## src/rtl/period_meter.sv

```systemverilog
// Measures period and high time of an asynchronous input in clk_ref cycles, with a sticky timeout.
// Define PERIOD_METER_AVG_EN to report the truncated average of every 4 consecutive periods instead.
module period_meter #(
  parameter int unsigned CNT_W   = 16,
  parameter int unsigned TIMEOUT = 16'hFFFF
) (
  input  logic             clk_ref,
  input  logic             rst,
  input  logic             sig_in,
  input  logic             en,
  output logic [CNT_W-1:0] period,
  output logic [CNT_W-1:0] high_time,
  output logic             period_vld,
  output logic             timeout
);

  typedef enum logic [1:0] {IDLE, ARM, MEAS} state_t;

  localparam logic [CNT_W-1:0] TIMEOUT_C = CNT_W'(TIMEOUT);
  localparam logic [CNT_W-1:0] ONE       = CNT_W'(1);

  logic             meta_q, sync_q, prev_q;
  logic             rise;
  state_t           state_q;
  logic [CNT_W-1:0] cnt_q, hcnt_q, period_q, high_q;
  logic [CNT_W-1:0] cnt_d, hcnt_d;
  logic             vld_q, tmo_q;

  // NOTE: reset is synchronous, so it lives inside the clocked block and is only seen on an edge.
  always_ff @(posedge clk_ref) begin
    if (rst) begin
      meta_q <= 1'b0;
      sync_q <= 1'b0;
      prev_q <= 1'b0;
    end else begin
      meta_q <= sig_in;
      sync_q <= meta_q;
      prev_q <= sync_q;
    end
  end

  assign rise = sync_q & ~prev_q;

  always_comb begin
    cnt_d  = cnt_q + ONE;
    hcnt_d = hcnt_q + CNT_W'(sync_q);
  end

`ifdef PERIOD_METER_AVG_EN
  logic [1:0]       grp_q;
  logic [CNT_W+1:0] psum_q, hsum_q, psum_d, hsum_d;

  assign psum_d = psum_q + (CNT_W+2)'(cnt_q);
  assign hsum_d = hsum_q + (CNT_W+2)'(hcnt_q);
`endif

  always_ff @(posedge clk_ref) begin
    if (rst) begin
      state_q  <= IDLE;
      cnt_q    <= '0;
      hcnt_q   <= '0;
      period_q <= '0;
      high_q   <= '0;
      vld_q    <= 1'b0;
      tmo_q    <= 1'b0;
`ifdef PERIOD_METER_AVG_EN
      grp_q    <= '0;
      psum_q   <= '0;
      hsum_q   <= '0;
`endif
    end else begin
      // NOTE: non-blocking default; a later assignment in this block overrides it for one cycle.
      vld_q <= 1'b0;
      if (!en) begin
        state_q <= IDLE;
`ifdef PERIOD_METER_AVG_EN
        grp_q   <= '0;
        psum_q  <= '0;
        hsum_q  <= '0;
`endif
      end else begin
        unique case (state_q)
          IDLE: state_q <= ARM;
          ARM: begin
            if (rise) begin
              cnt_q   <= ONE;
              hcnt_q  <= CNT_W'(sync_q);
              state_q <= MEAS;
            end
          end
          MEAS: begin
            // A rise beats the timeout when both land on the same cycle.
            if (rise) begin
              cnt_q  <= ONE;
              hcnt_q <= ONE;
`ifdef PERIOD_METER_AVG_EN
              if (grp_q == 2'd3) begin
                period_q <= psum_d[CNT_W+1:2];
                high_q   <= hsum_d[CNT_W+1:2];
                vld_q    <= 1'b1;
                tmo_q    <= 1'b0;
                grp_q    <= '0;
                psum_q   <= '0;
                hsum_q   <= '0;
              end else begin
                grp_q  <= grp_q + 2'd1;
                psum_q <= psum_d;
                hsum_q <= hsum_d;
              end
`else
              period_q <= cnt_q;
              high_q   <= hcnt_q;
              vld_q    <= 1'b1;
              tmo_q    <= 1'b0;
`endif
            end else if (cnt_q == TIMEOUT_C) begin
              tmo_q   <= 1'b1;
              state_q <= ARM;
`ifdef PERIOD_METER_AVG_EN
              grp_q   <= '0;
              psum_q  <= '0;
              hsum_q  <= '0;
`endif
            end else begin
              cnt_q  <= cnt_d;
              hcnt_q <= hcnt_d;
            end
          end
          default: state_q <= IDLE;
        endcase
      end
    end
  end

  assign period     = period_q;
  assign high_time  = high_q;
  assign period_vld = vld_q;
  assign timeout    = tmo_q;

endmodule

```

## config.mk

```make
export PLATFORM = ihp-sg13g2
export DESIGN_NAME = period_meter
export DESIGN_NICKNAME = d
export VERILOG_FILES = /design/src/rtl/period_meter.sv
export SDC_FILE = /design/constraint.sdc
export NUM_CORES = 1
export LEC_CHECK = 0
export BUFFER_PORTS_ARGS = -buffer_cell sg13g2_buf_1
export CORE_MARGIN = 20
export CORE_UTILIZATION = 53
export DETAILED_ROUTE_END_ITERATION = 16
export PLACE_DENSITY = 0.78
export SETUP_SLACK_MARGIN = 0.2
export SYNTH_ARGS = -nofsm -noshare
export SYNTH_HDL_FRONTEND = slang
export SYNTH_SLANG_ARGS = --single-unit
```

## constraint.sdc

```tcl
create_clock -name clk_ref -period 1.3 [get_ports clk_ref]
set_input_delay 0.26 -clock clk_ref [delete_from_list [all_inputs] [get_ports clk_ref]]
set_output_delay 0.26 -clock clk_ref [all_outputs]
set_load 0.05 [all_outputs]
```

After elaboration in Yosys (flattened, before gate mapping)
Index checks and enable logic that the tools add are counted.
{ "op_classes": {"addsub": 2, "eq_ne": 7, "muxes": 15, "bitwise_logic": 4, "reduce_logical": 9} }
{ "op_table": {"columns": ["op", "n"], "rows": [
  ["$mux 16", 6],
  ["$pmux 16 s2", 2],
  ["$add 16x1->16", 1],
  ["$add 16x1->16 const B", 1],
  ["$eq 16x16->1 const B", 1],
  ["$reduce_and 3->1", 3],
  ["$mux 2", 3],
  ["$ne 2x2->1 const B", 3],
  ["$pmux 2 s3", 1],
  ["$reduce_and 4->1", 1],
  ["$reduce_bool 2->1", 2],
  ["$mux 1", 3],
  ["$ne 3x3->1 const B", 1],
  ["$not 1->1", 3],
  ["$reduce_or 3->1", 1],
  ["$eq 2x1->1 const B", 1],
  ["$eq 2x2->1 const B", 1],
  ["$logic_not 2->1", 1],
  ["$reduce_or 2->1", 1],
  ["$and 1x1->1", 1]
]} }
{ "totals": {"register_bits": 71, "input_bits": 4, "output_inout_bits": 34, "word_cells": 47} }

Longest topological paths before layout
Gate-level depths: netlist of the first run.
{ "logic_depth": {"word_depth": 4, "depth_mapped": 8, "ltp_nobuf": 5} }

Worst setup path before layout of the first run
Ideal clock, no wire load.
{ "synth_path": {"path_type": "flip-flop to flip-flop", "start": "reg cnt_q[0]", "end": "reg hcnt_q[15]", "t_arrival_ns": 1.114, "required_ns": 1.173, "setup_slack_ns": 0.059, "path_stages_with_launch": 9, "path_buffers": 3, "synth_period_minus_slack_ns": 1.241, "cell_sequence": "dfrbpq_1 nand4_1 buf_4 nor4_2 and3_2 o21ai_1 buf_4 buf_16 o21ai_1"} }
{ "synth_between": {"elab_chain_cells": 3} }
{ "synth_rtl": {"columns": ["element", "line_no", "text"], "rows": [
  ["start: declaration", "25", "logic [CNT_W-1:0] cnt_q, hcnt_q, period_q, high_q;"],
  ["start signal: assignment", "125", "cnt_q <= cnt_d;"],
  ["$eq 16x16->1", "116", "end else if (cnt_q == TIMEOUT_C) begin"],
  ["$ne 3x3->1 (no source line)", null, null],
  ["$reduce_and 4->1 (no source line)", null, null],
  ["end signal: assignment", "87", "hcnt_q <= CNT_W'(sync_q);"],
  ["end signal: assignment", "126", "hcnt_q <= hcnt_d;"],
  ["end: declaration", "25", null]
]} }
Every way passes these cells.
A chain may end at the register's enable or synchronous reset.

Final worst setup path of the first run
{ "layout_path": {"start": "reg state_q[0]", "end": "reg cnt_q[3]"} }
{ "layout_between": {"elab_chain_cells": 3} }
{ "layout_rtl": {"columns": ["element", "line_no", "text"], "rows": [
  ["start: declaration", "24", "state_t state_q;"],
  ["start signal: assignment", "59", "state_q <= IDLE;"],
  ["start signal: assignment", "75", "state_q <= IDLE;"],
  ["start signal: assignment", "83", "IDLE: state_q <= ARM;"],
  ["$eq 2x2->1 / $eq 2x1->1 (equally long branches)", "82", "unique case (state_q)"],
  ["$ne 3x3->1 (no source line) (tied with other cells)", null, null],
  ["$reduce_and 4->1 (no source line)", null, null]
]} }
Several ways; a longest one is shown, not always the timed one.

==> results of run 1 <==
==> path summary, 6_finish.rpt <==
| check | slack, ps | cells after the start | to | start |
|---|---|---|---|---|
| max | -20 | 7 | cnt_q[3] | state_q[0] |
| min | 70 | 2 | meta_q | sig_in |
| min reg2reg | 260 | 1 | sync_q | meta_q |
| max reg2reg | -20 | 7 | cnt_q[3] | state_q[0] |
==> stage by stage <==
stage,hold slack (ps),power (uW),instance area (um^2),util
6_report,67.0,4750,8610,0.743
5_1_grt,31.9,4880,8610,0.743
4_1_cts,55.2,4740,8210,0.709
3_5_place_dp,255,3130,7430,0.641
3_3_place_gp,251,3130,7430,0.641
2_1_floorplan,245,3120,6930,-
==> area by class of cell <==
type	instances	area [um^2]
clock inverters	9	49.0
multi-input cells	236	2430
flip-flops and latches	71	3500
tie cells	71	515
clock buffers	23	435
fillers	484	2980
inverters	62	350
repair buffers	135	1330
==> sequential cells by signal, indices dropped and copies added (netlist names) <==
name        flops
high_time      16
period_vld      1
sync_q          1
meta_q          1
hcnt_q         16
state_q         2
timeout         1
prev_q          1
cnt_q          16
period         16
==> logic make-up after synthesis <==
kind of cell | Yosys count | synth area share
simple gates | 128 | 0.188
compound gates | 106 | 0.166
buf+inv | 81 | 0.0924
flops | 71 | 0.546
mux | 2 | 0.00570
other cells | 1 | 0.00114
==> worst max-delay path, cell delays in order (launching register included) <==
cell and delay, ps:
dfrbpq_1 220, nor2b_2 150, a21o_1 150, nand2_1 110
o21ai_1 250, buf_2 180, buf_1 90, a21oi_2 50
==> repair_timing <==
| item | in CTS | in global routing |
|---|---|---|
| gates resized for setup | 29 | 38 |
| setup buffers | 22 | 17 |
| pin swaps | 15 | 23 |
| endpoints found under the setup margin | 61 | 66 |
==> power by group through the flow <==
stage | clock network [uW] | registers (uW) | logic [uW]
after floorplan | 0 | 3030 | 89.5
after global placement | 0 | 3030 | 99.8
after detailed placement | 0 | 3030 | 103
after CTS | 1630 | 3000 | 109
after global routing | 1730 | 3000 | 145
final | 1610 | 3000 | 130
==> cell usage in the layout (no fill, tap or decap), types with 19 or more instances in the layout <==
master and count:
a21oi_1 19, a22oi_1 46, buf_1 100, buf_2 21, buf_8 31, dfrbpq_1 60
inv_1 70, nor2_1 23, o21ai_1 26, tiehi 71
==> layer usage <==
metal | vias to the layer above | share of wire | global-route usage
Metal5 | - | 0.0018 | 0
Metal4 | 8 | 0.066 | 0.00356
Metal3 | 177 | 0.42 | 0.122
Metal2 | 1555 | 0.51 | 0.204
Metal1 | 1762 | - | -
==> results.sh, run 1 <==
export IMPL_post_synth_num_cell_types=35
export IMPL_grt_ovfl_total=0
export IMPL_drc_violations_left=0
export IMPL_drive_above_1_share=0.166
export IMPL_root_driver="buf_4"
export IMPL_clock_share_of_power=0.340
export IMPL_warnings_synthesis=1
export IMPL_synth_top_cells_by_count="dfrbpq_1 (71), inv_1 (61), a22oi_1 (46)"
export IMPL_path_max_fanout=6
export IMPL_first_pass_grt_wire_length_um=20200
export IMPL_dr_first_iter_drc_count=236
export IMPL_synthDominantAreaCellType="dfrbpq_1"
export IMPL_detail_route_metal4_wl_um=873
export IMPL_maximum_number_of_pins_on_one_net_before_global_route_repair=17
export IMPL_fin_skew_ps=10.6
export IMPL_yosys_register_bits=71
export IMPL_peakVddDrop_mv=6.19
export IMPL_post_drt_wl_per_cell_um=21.8
export IMPL_clock_sink_count=71
export IMPL_syn2layout_area_growth_pct=35.2
export IMPL_die_height_um=150
export IMPL_report_final_setup_viol=1
export IMPL_gpl_final_weighted_congestion=0.494
export IMPL_grt_antenna_before_repair=0
export IMPL_fin_tns_setup_ps=-18.4
export IMPL_wire_length_the_detailed_router_placed_on_metal2_um=6750
export IMPL_well_taps=0
export IMPL_combinationalPowerShare=0.027
export IMPL_die_area_mm2=0.0224
export IMPL_worstSkewPairLatency_ps=340
export IMPL_placement_rows=28
export IMPL_final_critical_path_setup_slack_ps=-18.4
export IMPL_power_switching_fraction=0.150
export IMPL_status="complete, but fails checks"
export IMPL_dp_cells=536
export IMPL_synth_top_cells_by_area="dfrbpq_1 (55%), a22oi_1 (7.8%), inv_1 (5.2%), a21oi_1 (4.4%), o21ai_1 (3.7%)"
export IMPL_critical_path_arrival_ps=1540
export IMPL_grt_usage=0.0798
export IMPL_rsz0062_at_grt="true"
export IMPL_dr_total_vias=3502
export IMPL_tightest_slew_ps=248
export IMPL_yosysMostFrequentCell="dfrbpq_1"
export IMPL_report_final_hold_viol_count=0
export IMPL_internal_power_uw=4030
export IMPL_fin_cells=607
export IMPL_deepest_clock_path_buffer_count=2
export IMPL_primary_ff_master_synth="dfrbpq_1"
export IMPL_antenna_left=0
export IMPL_core_area_mm2=0.0116
export IMPL_clock_fmax_mhz=759
export IMPL_critical_path_required_ps=1520
export IMPL_synth_seq_area_share=0.546
export IMPL_wirelength_um=13200
export IMPL_buffers_added_on_ports=37
export IMPL_timing_final_max_slew_violations=0
export IMPL_hold_path_class="primary input to register"
export IMPL_end_kind="register"
export IMPL_yosysTopAreaCellShare=0.546
export IMPL_post_cts_hold_buffer_count=0
export IMPL_maxCapViolCount=0
export IMPL_failing_checks="max-fanout violations, negative setup slack"
export IMPL_first_global_vias=3273
export IMPL_clkSlewWorstSetupHoldPaths_ps=30
export IMPL_initial_utilization=0.550
export IMPL_net_switching_power_uw=713
export IMPL_power_frac_seq=0.633
export IMPL_syn_instance_count=389
export IMPL_power_density_mw_per_mm2=551
export IMPL_insertedDiodeCount=0
export IMPL_timing_setup_critical_path_class="register to register"
export IMPL_final_nets=598
export IMPL_syn_area_mm2=0.00637
export IMPL_cts_buffers=17
export IMPL_power_leakage_uw=0.247
export IMPL_critPathLaunchType="register"
export IMPL_io_pins=38
export IMPL_htree_levels=4
export IMPL_metal3WireLength_um=5590
export IMPL_drv_fanout=1
export IMPL_tritoncts="built"
export IMPL_vias_per_cell=5.77
export IMPL_drt_pass1_iterations=5
export IMPL_min_period_over_period=1.01
export IMPL_die_span_x_um=150
export IMPL_slew_limit_headroom=0.901
export IMPL_post_synth_cell_area_avg_um2=16.4
export IMPL_dp_final_hpwl_um=9200
export IMPL_dp_worst_setup_slack_ps=-45.3
export IMPL_post_route_min_period_ps=1320
Note: power is estimated with default switching activity, not from simulation.
==> inputs of run 2 (changes only) <==
--- a/config.mk
+++ b/config.mk
@@ -5,12 +5,14 @@
 export SDC_FILE = /design/constraint.sdc
 export NUM_CORES = 1
 export LEC_CHECK = 0
+export ABC_AREA = 1
 export BUFFER_PORTS_ARGS = -buffer_cell sg13g2_buf_1
 export CORE_MARGIN = 20
 export CORE_UTILIZATION = 53
 export DETAILED_ROUTE_END_ITERATION = 16
 export PLACE_DENSITY = 0.78
 export SETUP_SLACK_MARGIN = 0.2
+export SLEW_MARGIN = 25
 export SYNTH_ARGS = -nofsm -noshare
 export SYNTH_HDL_FRONTEND = slang
 export SYNTH_SLANG_ARGS = --single-unit
==> run 2 against run 1 <==
  * Clock skew down 5.9 ps
  * Critical endpoint is now cnt_q[14]
  * Maximum frequency down 26%
  * Highest routed layer unchanged
  * Sequential power about the same
  * Final cell count up 14%
  * Utilization up 2.0 points
  * Non-clock buffer count up 10
  * Sequential share of layout area down 1.9 points
  * Die area up 2.7%
  * Flip-flop and latch count unchanged
  * Worst setup slack worse by 460 ps
  * First-iteration DRC count up 28%
  * The run still ends with max-fanout violations, negative setup slack unresolved
==> results.sh, run 2 <==
export IMPL_fin_tns_setup_ps=-13480
export IMPL_critPathTopFamily="simple AND/OR/NAND/NOR gates"
export IMPL_synthDominantAreaCellType="dfrbpq_1"
export IMPL_reg2reg_depth=15
export IMPL_synth_top_cells_by_area="dfrbpq_1 (53%), nand2_1 (11%), nor2_1 (6.6%), inv_1 (6.4%), nand3_1 (5.4%)"
export IMPL_yosys_register_bits=71
export IMPL_critical_path_arrival_ps=1980
export IMPL_critical_path_required_ps=1500
export IMPL_rsz0062_at_grt="true"
export IMPL_drv_fanout=1
export IMPL_synth_seq_area_share=0.527
export IMPL_crit_chain="nand2_2 > nor3_2 > nand4_1 > nor3_2 > nand4_1 > buf_2 > nor3_2 > nand4_1 > nand2_1 > nand2_2 > nand2_2 > buf_2 > buf_8 > nand2_1 > a21oi_2"
export IMPL_rrSetupSlack_ps=-480
export IMPL_post_synth_cell_area_avg_um2=14.1
export IMPL_dr_total_vias=3597
export IMPL_report_final_setup_viol=35
export IMPL_syn_area_mm2=0.00660
export IMPL_post_cts_hold_buffer_count=0
export IMPL_timing_setup_critical_path_class="register to register"
export IMPL_core_area_mm2=0.0118
export IMPL_die_height_um=152
export IMPL_drive_above_1_share=0.176
export IMPL_die_span_x_um=152
export IMPL_yosysTopAreaCellShare=0.527
export IMPL_peakVddDrop_mv=9.73
export IMPL_slew_limit_headroom=0.902
export IMPL_first_global_vias=3493
export IMPL_final_nets=687
export IMPL_clkSlewWorstSetupHoldPaths_ps=40
export IMPL_dr_first_iter_drc_count=303
export IMPL_clock_fmax_mhz=563
export IMPL_drc_violations_left=0
export IMPL_dp_final_hpwl_um=9110
export IMPL_status="complete, but fails checks"
export IMPL_cpPeakStageDelay_ps=190
export IMPL_insertedDiodeCount=0
export IMPL_syn2layout_area_growth_pct=36.2
export IMPL_path_max_fanout=5
export IMPL_power_leakage_uw=0.236
export IMPL_post_route_min_period_ps=1780
export IMPL_first_pass_grt_wire_length_um=20500
export IMPL_multi_input_area_mm2=0.00265
export IMPL_synth_top_cells_by_count="nand2_1 (100), inv_1 (78), dfrbpq_1 (71)"
export IMPL_end_kind="register"
export IMPL_maxCapViolCount=0
export IMPL_yosysMostFrequentCell="nand2_1"
export IMPL_die_area_mm2=0.0230
export IMPL_wire_length_the_detailed_router_placed_on_metal2_um=6830
export IMPL_report_final_hold_viol_count=0
export IMPL_hold_path_class="primary input to register"
export IMPL_fin_cells=695
export IMPL_post_synth_num_cell_types=20
export IMPL_clock_sink_count=71
export IMPL_gpl_final_weighted_congestion=0.496
export IMPL_initial_utilization=0.560
export IMPL_io_pins=38
export IMPL_vias_per_cell=5.18
export IMPL_antenna_left=0
export IMPL_timing_hold_worst_path_depth=2
export IMPL_detail_route_metal4_wl_um=839
export IMPL_power_frac_seq=0.614
export IMPL_final_fill_count=502
export IMPL_maximum_number_of_pins_on_one_net_before_global_route_repair=17
export IMPL_wirelength_um=13200
export IMPL_timing_critical_path_slowest_stage_cell="dfrbpq_2"
export IMPL_final_common_cell="buf_1"
export IMPL_grt_ovfl_total=0
export IMPL_htree_levels=4
export IMPL_final_critical_path_setup_slack_ps=-476
export IMPL_cts_buffers=17
export IMPL_drt_pass1_iterations=4
export IMPL_internal_power_uw=4110
export IMPL_rr_startpoint="cnt_q[1]"
export IMPL_grt_usage=0.0762
export IMPL_post_drt_wl_per_cell_um=19.0
export IMPL_cp_buffers_inverters=3
export IMPL_layout_core_utilization=0.763
export IMPL_placement_rows=28
export IMPL_grt_antenna_before_repair=0
export IMPL_power_density_mw_per_mm2=548
export IMPL_worstSkewPairLatency_ps=330
export IMPL_tritoncts="built"
export IMPL_failing_checks="max-fanout violations, negative setup slack"
export IMPL_buffers_added_on_ports=37
export IMPL_warnings_synthesis=1
export IMPL_mostFrequentLayoutCells="buf_1 (111), inv_1 (84), nand2_1 (80)"
export IMPL_critPathLaunchType="register"
export IMPL_primary_ff_master_synth="dfrbpq_1"
export IMPL_dp_cells=646
export IMPL_timing_hold_worst_start="sig_in"
export IMPL_min_period_over_period=1.37
export IMPL_net_switching_power_uw=816
export IMPL_cp_depth=15
export IMPL_combinationalPowerShare=0.057
export IMPL_clock_share_of_power=0.329
export IMPL_fin_skew_ps=4.70
export IMPL_syn_instance_count=468
export IMPL_seqCellArea_mm2=0.00349
export IMPL_power_switching_fraction=0.166
export IMPL_tightest_slew_ps=246
export IMPL_root_driver="buf_4"
export IMPL_metal3WireLength_um=5510
export IMPL_well_taps=0
export IMPL_timing_final_max_slew_violations=0
export IMPL_critical_path_startpoint="cnt_q[1]"
export IMPL_deepest_clock_path_buffer_count=2
run 2: cell types whose count changed after synthesis, moves of 6 or more:
| cell | delta |
|---|---|
| nor2_1 | +33 |
| nand4_1 | -9 |
| o21ai_1 | +8 |
| nand3_1 | +26 |
| nor3_1 | -9 |
| nor4_1 | -6 |
| a22oi_1 | -46 |
| inv_1 | +17 |
| nand2_1 | +82 |
| and2_1 | -7 |
run 2: final timing paths:
path / to
worst max-delay path: cnt_q[14]
worst min-delay path: meta_q
worst max register to register: cnt_q[14]
worst min register to register: sync_q
run 2: layout make-up:
cell class	instances	area share
Timing Repair Buffer	145	0.155
Clock buffer	22	0.0476
Clock inverter	9	0.00545
Inverter	79	0.0517
Multi-Input combinational cell	298	0.295
Tie cell	71	0.0573
Sequential cell	71	0.388
run 2: power by group through the flow:
stage / sequential (uW) / combinational, uW / clock [uW]
after floorplan: 3060 / 142 / 0
after global placement: 3050 / 208 / 0
after detailed placement: 3050 / 214 / 0
after CTS: 3020 / 240 / 1650
after global routing: 3030 / 309 / 1760
final: 3020 / 279 / 1620
run 2: cells by family after synthesis:
logic type | count (synthesis) | synth area share
and+or+nand+nor | 235 | 0.288
AOI/OAI and AO/OA | 63 | 0.0866
buffers and inverters | 98 | 0.0973
DFF | 71 | 0.527
other | 1 | 0.00110
run 2: routing by layer:
metal,vias up,track usage,part of all wire
Metal2,1571,0.193,0.52
Metal4,3,0,0.064
Metal1,1879,-,-
Metal5,-,0,0.0018
Metal3,144,0.120,0.42
run 2: what timing repair did:
item,in CTS,in global routing
cloned,0,0
pin swaps,1,6
resized for setup,37,42
setup buffers,14,4
setup endpoints to repair,68,67
run 2: through the flow:
step	hold slack (ps)	worst slack [ps]	cell area (um^2)	power, uW
final	70.6	-476	8990	4930
after global routing	39.5	-602	8990	5090
after CTS	58.4	-333	8710	4910
after detailed placement	272	-369	7950	3270
after global placement	266	-292	7950	3260
after floorplan	246	-398	7150	3200
==> inputs of run 3 (changes only) <==
--- a/config.mk
+++ b/config.mk
@@ -8,9 +8,9 @@
 export ABC_AREA = 1
 export BUFFER_PORTS_ARGS = -buffer_cell sg13g2_buf_1
 export CORE_MARGIN = 20
-export CORE_UTILIZATION = 53
+export CORE_UTILIZATION = 60
 export DETAILED_ROUTE_END_ITERATION = 16
-export PLACE_DENSITY = 0.78
+export PLACE_DENSITY = 0.83
 export SETUP_SLACK_MARGIN = 0.2
 export SLEW_MARGIN = 25
 export SYNTH_ARGS = -nofsm -noshare
==> constraint.sdc (replaced) <==
create_clock -name clk_ref -period 2.2 [get_ports clk_ref]
set_input_delay 0.44 -clock clk_ref [delete_from_list [all_inputs] [get_ports clk_ref]]
set_output_delay 0.44 -clock clk_ref [all_outputs]
set_load 0.05 [all_outputs]
==> run 3 against run 2 <==
  * The flow finishes with violations (max-fanout violations)
  * First-iteration DRC count shrank 17%
  * Non-clock buffer count shrank 71
  * Worst setup slack gained 780 ps
  * Maximum frequency shrank 6.5%
  * Critical path type unchanged
  * Largest cell class unchanged
==> results.sh, run 3 (synthesis gave the netlist of run 2 again) <==
export IMPL_status="complete, but fails checks"
export IMPL_failing_checks="max-fanout violations"
export IMPL_clock_share_of_power=0.322
export IMPL_dp_cells=587
export IMPL_well_taps=0
export IMPL_rsz0062_at_grt="true"
export IMPL_wirelength_um=11600
export IMPL_power_frac_seq=0.640
export IMPL_deepest_clock_path_buffer_count=2
export IMPL_power_switching_fraction=0.154
export IMPL_report_power_total_uw=2800
export IMPL_die_span_x_um=145
export IMPL_timing_hold_worst_start="sig_in"
export IMPL_gpl_final_weighted_congestion=0.517
export IMPL_final_fill_count=499
export IMPL_drv_fanout=1
export IMPL_slew_limit_headroom=0.863
export IMPL_die_height_um=145
export IMPL_fin_cells=619
export IMPL_dp_worst_setup_slack_ps=198
export IMPL_layout_core_utilization=0.742
export IMPL_fin_tns_setup_ps=0
export IMPL_timing_rr_end="hcnt_q[7]"
export IMPL_final_common_cell="nand2_1"
export IMPL_drive_above_1_share=0.0727
export IMPL_cp_buffers_inverters=3
export IMPL_timing_hold_worst_path_depth=2
export IMPL_internal_power_uw=2370
export IMPL_htree_levels=4
export IMPL_holdPathEnd="meta_q"
export IMPL_timing_critical_path_slowest_stage_cell="dfrbpq_1"
export IMPL_report_final_hold_viol_count=0
export IMPL_io_pins=38
export IMPL_final_nets=616
export IMPL_critPathLaunchType="register"
export IMPL_first_global_vias=3147
export IMPL_critical_path_arrival_ps=2110
export IMPL_die_area_mm2=0.0210
export IMPL_post_drt_wl_per_cell_um=18.7
export IMPL_timing_final_max_slew_violations=0
export IMPL_grt_usage=0.0776
export IMPL_rr_startpoint="cnt_q[2]"
export IMPL_cts_buffers=17
export IMPL_grt_ovfl_total=0
export IMPL_post_route_min_period_ps=1900
export IMPL_combinationalPowerShare=0.038
export IMPL_placement_rows=27
export IMPL_dp_final_hpwl_um=8660
export IMPL_maxCapViolCount=0
export IMPL_grt_antenna_before_repair=0
export IMPL_dr_total_vias=3245
export IMPL_net_switching_power_uw=431
export IMPL_initial_utilization=0.618
export IMPL_cpPeakStageDelay_ps=220
export IMPL_report_final_setup_viol=0
export IMPL_end_kind="register"
export IMPL_mostFrequentLayoutCells="nand2_1 (97), inv_1 (87), dfrbpq_1 (71), tiehi (71), buf_1 (67)"
export IMPL_drc_violations_left=0
export IMPL_insertedDiodeCount=0
export IMPL_cp_depth=14
export IMPL_core_area_mm2=0.0107
export IMPL_tightest_slew_ps=344
export IMPL_critical_path_required_ps=2410
export IMPL_dr_first_iter_drc_count=253
export IMPL_clkSlewWorstSetupHoldPaths_ps=30
export IMPL_first_pass_grt_wire_length_um=18600
export IMPL_root_driver="buf_4"
export IMPL_final_critical_path_setup_slack_ps=300
export IMPL_tritoncts="built"
export IMPL_power_leakage_uw=0.207
export IMPL_maximum_number_of_pins_on_one_net_before_global_route_repair=17
export IMPL_timing_setup_critical_path_class="register to register"
export IMPL_path_max_fanout=8
export IMPL_clock_fmax_mhz=526
export IMPL_antenna_left=0
export IMPL_buffers_added_on_ports=37
export IMPL_rrSetupSlack_ps=300
export IMPL_power_density_mw_per_mm2=353
export IMPL_critical_path_startpoint="cnt_q[2]"
export IMPL_min_period_over_period=0.864
export IMPL_post_cts_hold_buffer_count=0
export IMPL_worstSkewPairLatency_ps=330
export IMPL_reg2reg_depth=14
export IMPL_drt_pass1_iterations=4
export IMPL_peakVddDrop_mv=4.34
export IMPL_crit_chain="inv_1 > nor3_2 > nand4_1 > nor3_2 > nand4_1 > nor3_2 > nand4_1 > nand2_2 > nand2_2 > buf_2 > buf_2 > nand3_1 > nand2_1 > nor2_1"
export IMPL_vias_per_cell=5.24
export IMPL_clock_sink_count=71
export IMPL_syn2layout_area_growth_pct=20.0
export IMPL_hold_path_class="primary input to register"
export IMPL_critPathTopFamily="simple AND/OR/NAND/NOR gates"
export IMPL_fin_skew_ps=6.35
[run 3: cell count changes in the layout (fill, tap and decap cells not counted), moves of 7 or more]
cell,previous run,this run
buf_1,111,67
nand2_1,80,97
nand2_2,23,6
buf_8,31,16
buf_2,20,6
nor2_1,44,57
nor2_2,22,9
a21oi_1,22,29
a21oi_2,7,0
[run 3: what timing repair did]
item	CTS	global route
setup buffers	1	5
setup endpoints to repair	5	22
pin swaps	0	3
gates resized for setup	0	14
[run 3: area by class of cell]
type / instances / area [um^2] / area share
Clock inverter: 9 / 49.0 / 0.00618
Clock buffer: 17 / 392 / 0.0495
Inverter: 79 / 435 / 0.0550
Sequential cell: 71 / 3480 / 0.439
Multi-Input combinational cell: 298 / 2500 / 0.315
Tie cell: 71 / 515 / 0.0650
Timing Repair Buffer: 74 / 555 / 0.0701
[run 3: worst max path at each step]
stage | endpoint | slack, ps
floorplan | cnt_q[0] | 470
global placement | hcnt_q[7] | 290
detailed placement | hcnt_q[7] | 200
CTS | hcnt_q[15] | 250
global route | hcnt_q[15] | 170
finish | hcnt_q[7] | 300
[run 3: metrics by stage]
step	hold slack [ps]	area, um^2
after floorplan	246	7110
after global placement	250	7400
after detailed placement	255	7400
after CTS	243	7850
after global routing	230	7920
final	257	7920
[run 3: worst reg2reg max path, stage by stage (launching register included)]
cell and delay (ps):
dfrbpq_1 220, inv_1 90, nor3_2 110, nand4_1 150, nor3_2 120, nand4_1 190
nor3_2 180, nand4_1 140, nand2_2 70, nand2_2 60, buf_2 120, buf_2 130
nand3_1 50, nand2_1 70, nor2_1 50
[run 3: routing by layer]
layer | up-vias | GRT usage | part of all wire | wire (um)
Metal5 | - | 0 | 0.0050 | 58
Metal4 | 8 | 0 | 0.043 | 500
Metal3 | 108 | 0.115 | 0.42 | 4820
Metal2 | 1401 | 0.207 | 0.53 | 6180
Metal1 | 1728 | - | - | -
[run 3: power groups by stage]
stage / Combinational (uW) / Clock, uW / Sequential [uW]
6_report: 105 / 901 / 1790
5_1_grt: 119 / 976 / 1790
4_1_cts: 99.1 / 923 / 1790
3_5_place_dp: 98.1 / 0 / 1810
3_3_place_gp: 94.8 / 0 / 1810
2_1_floorplan: 82.2 / 0 / 1800
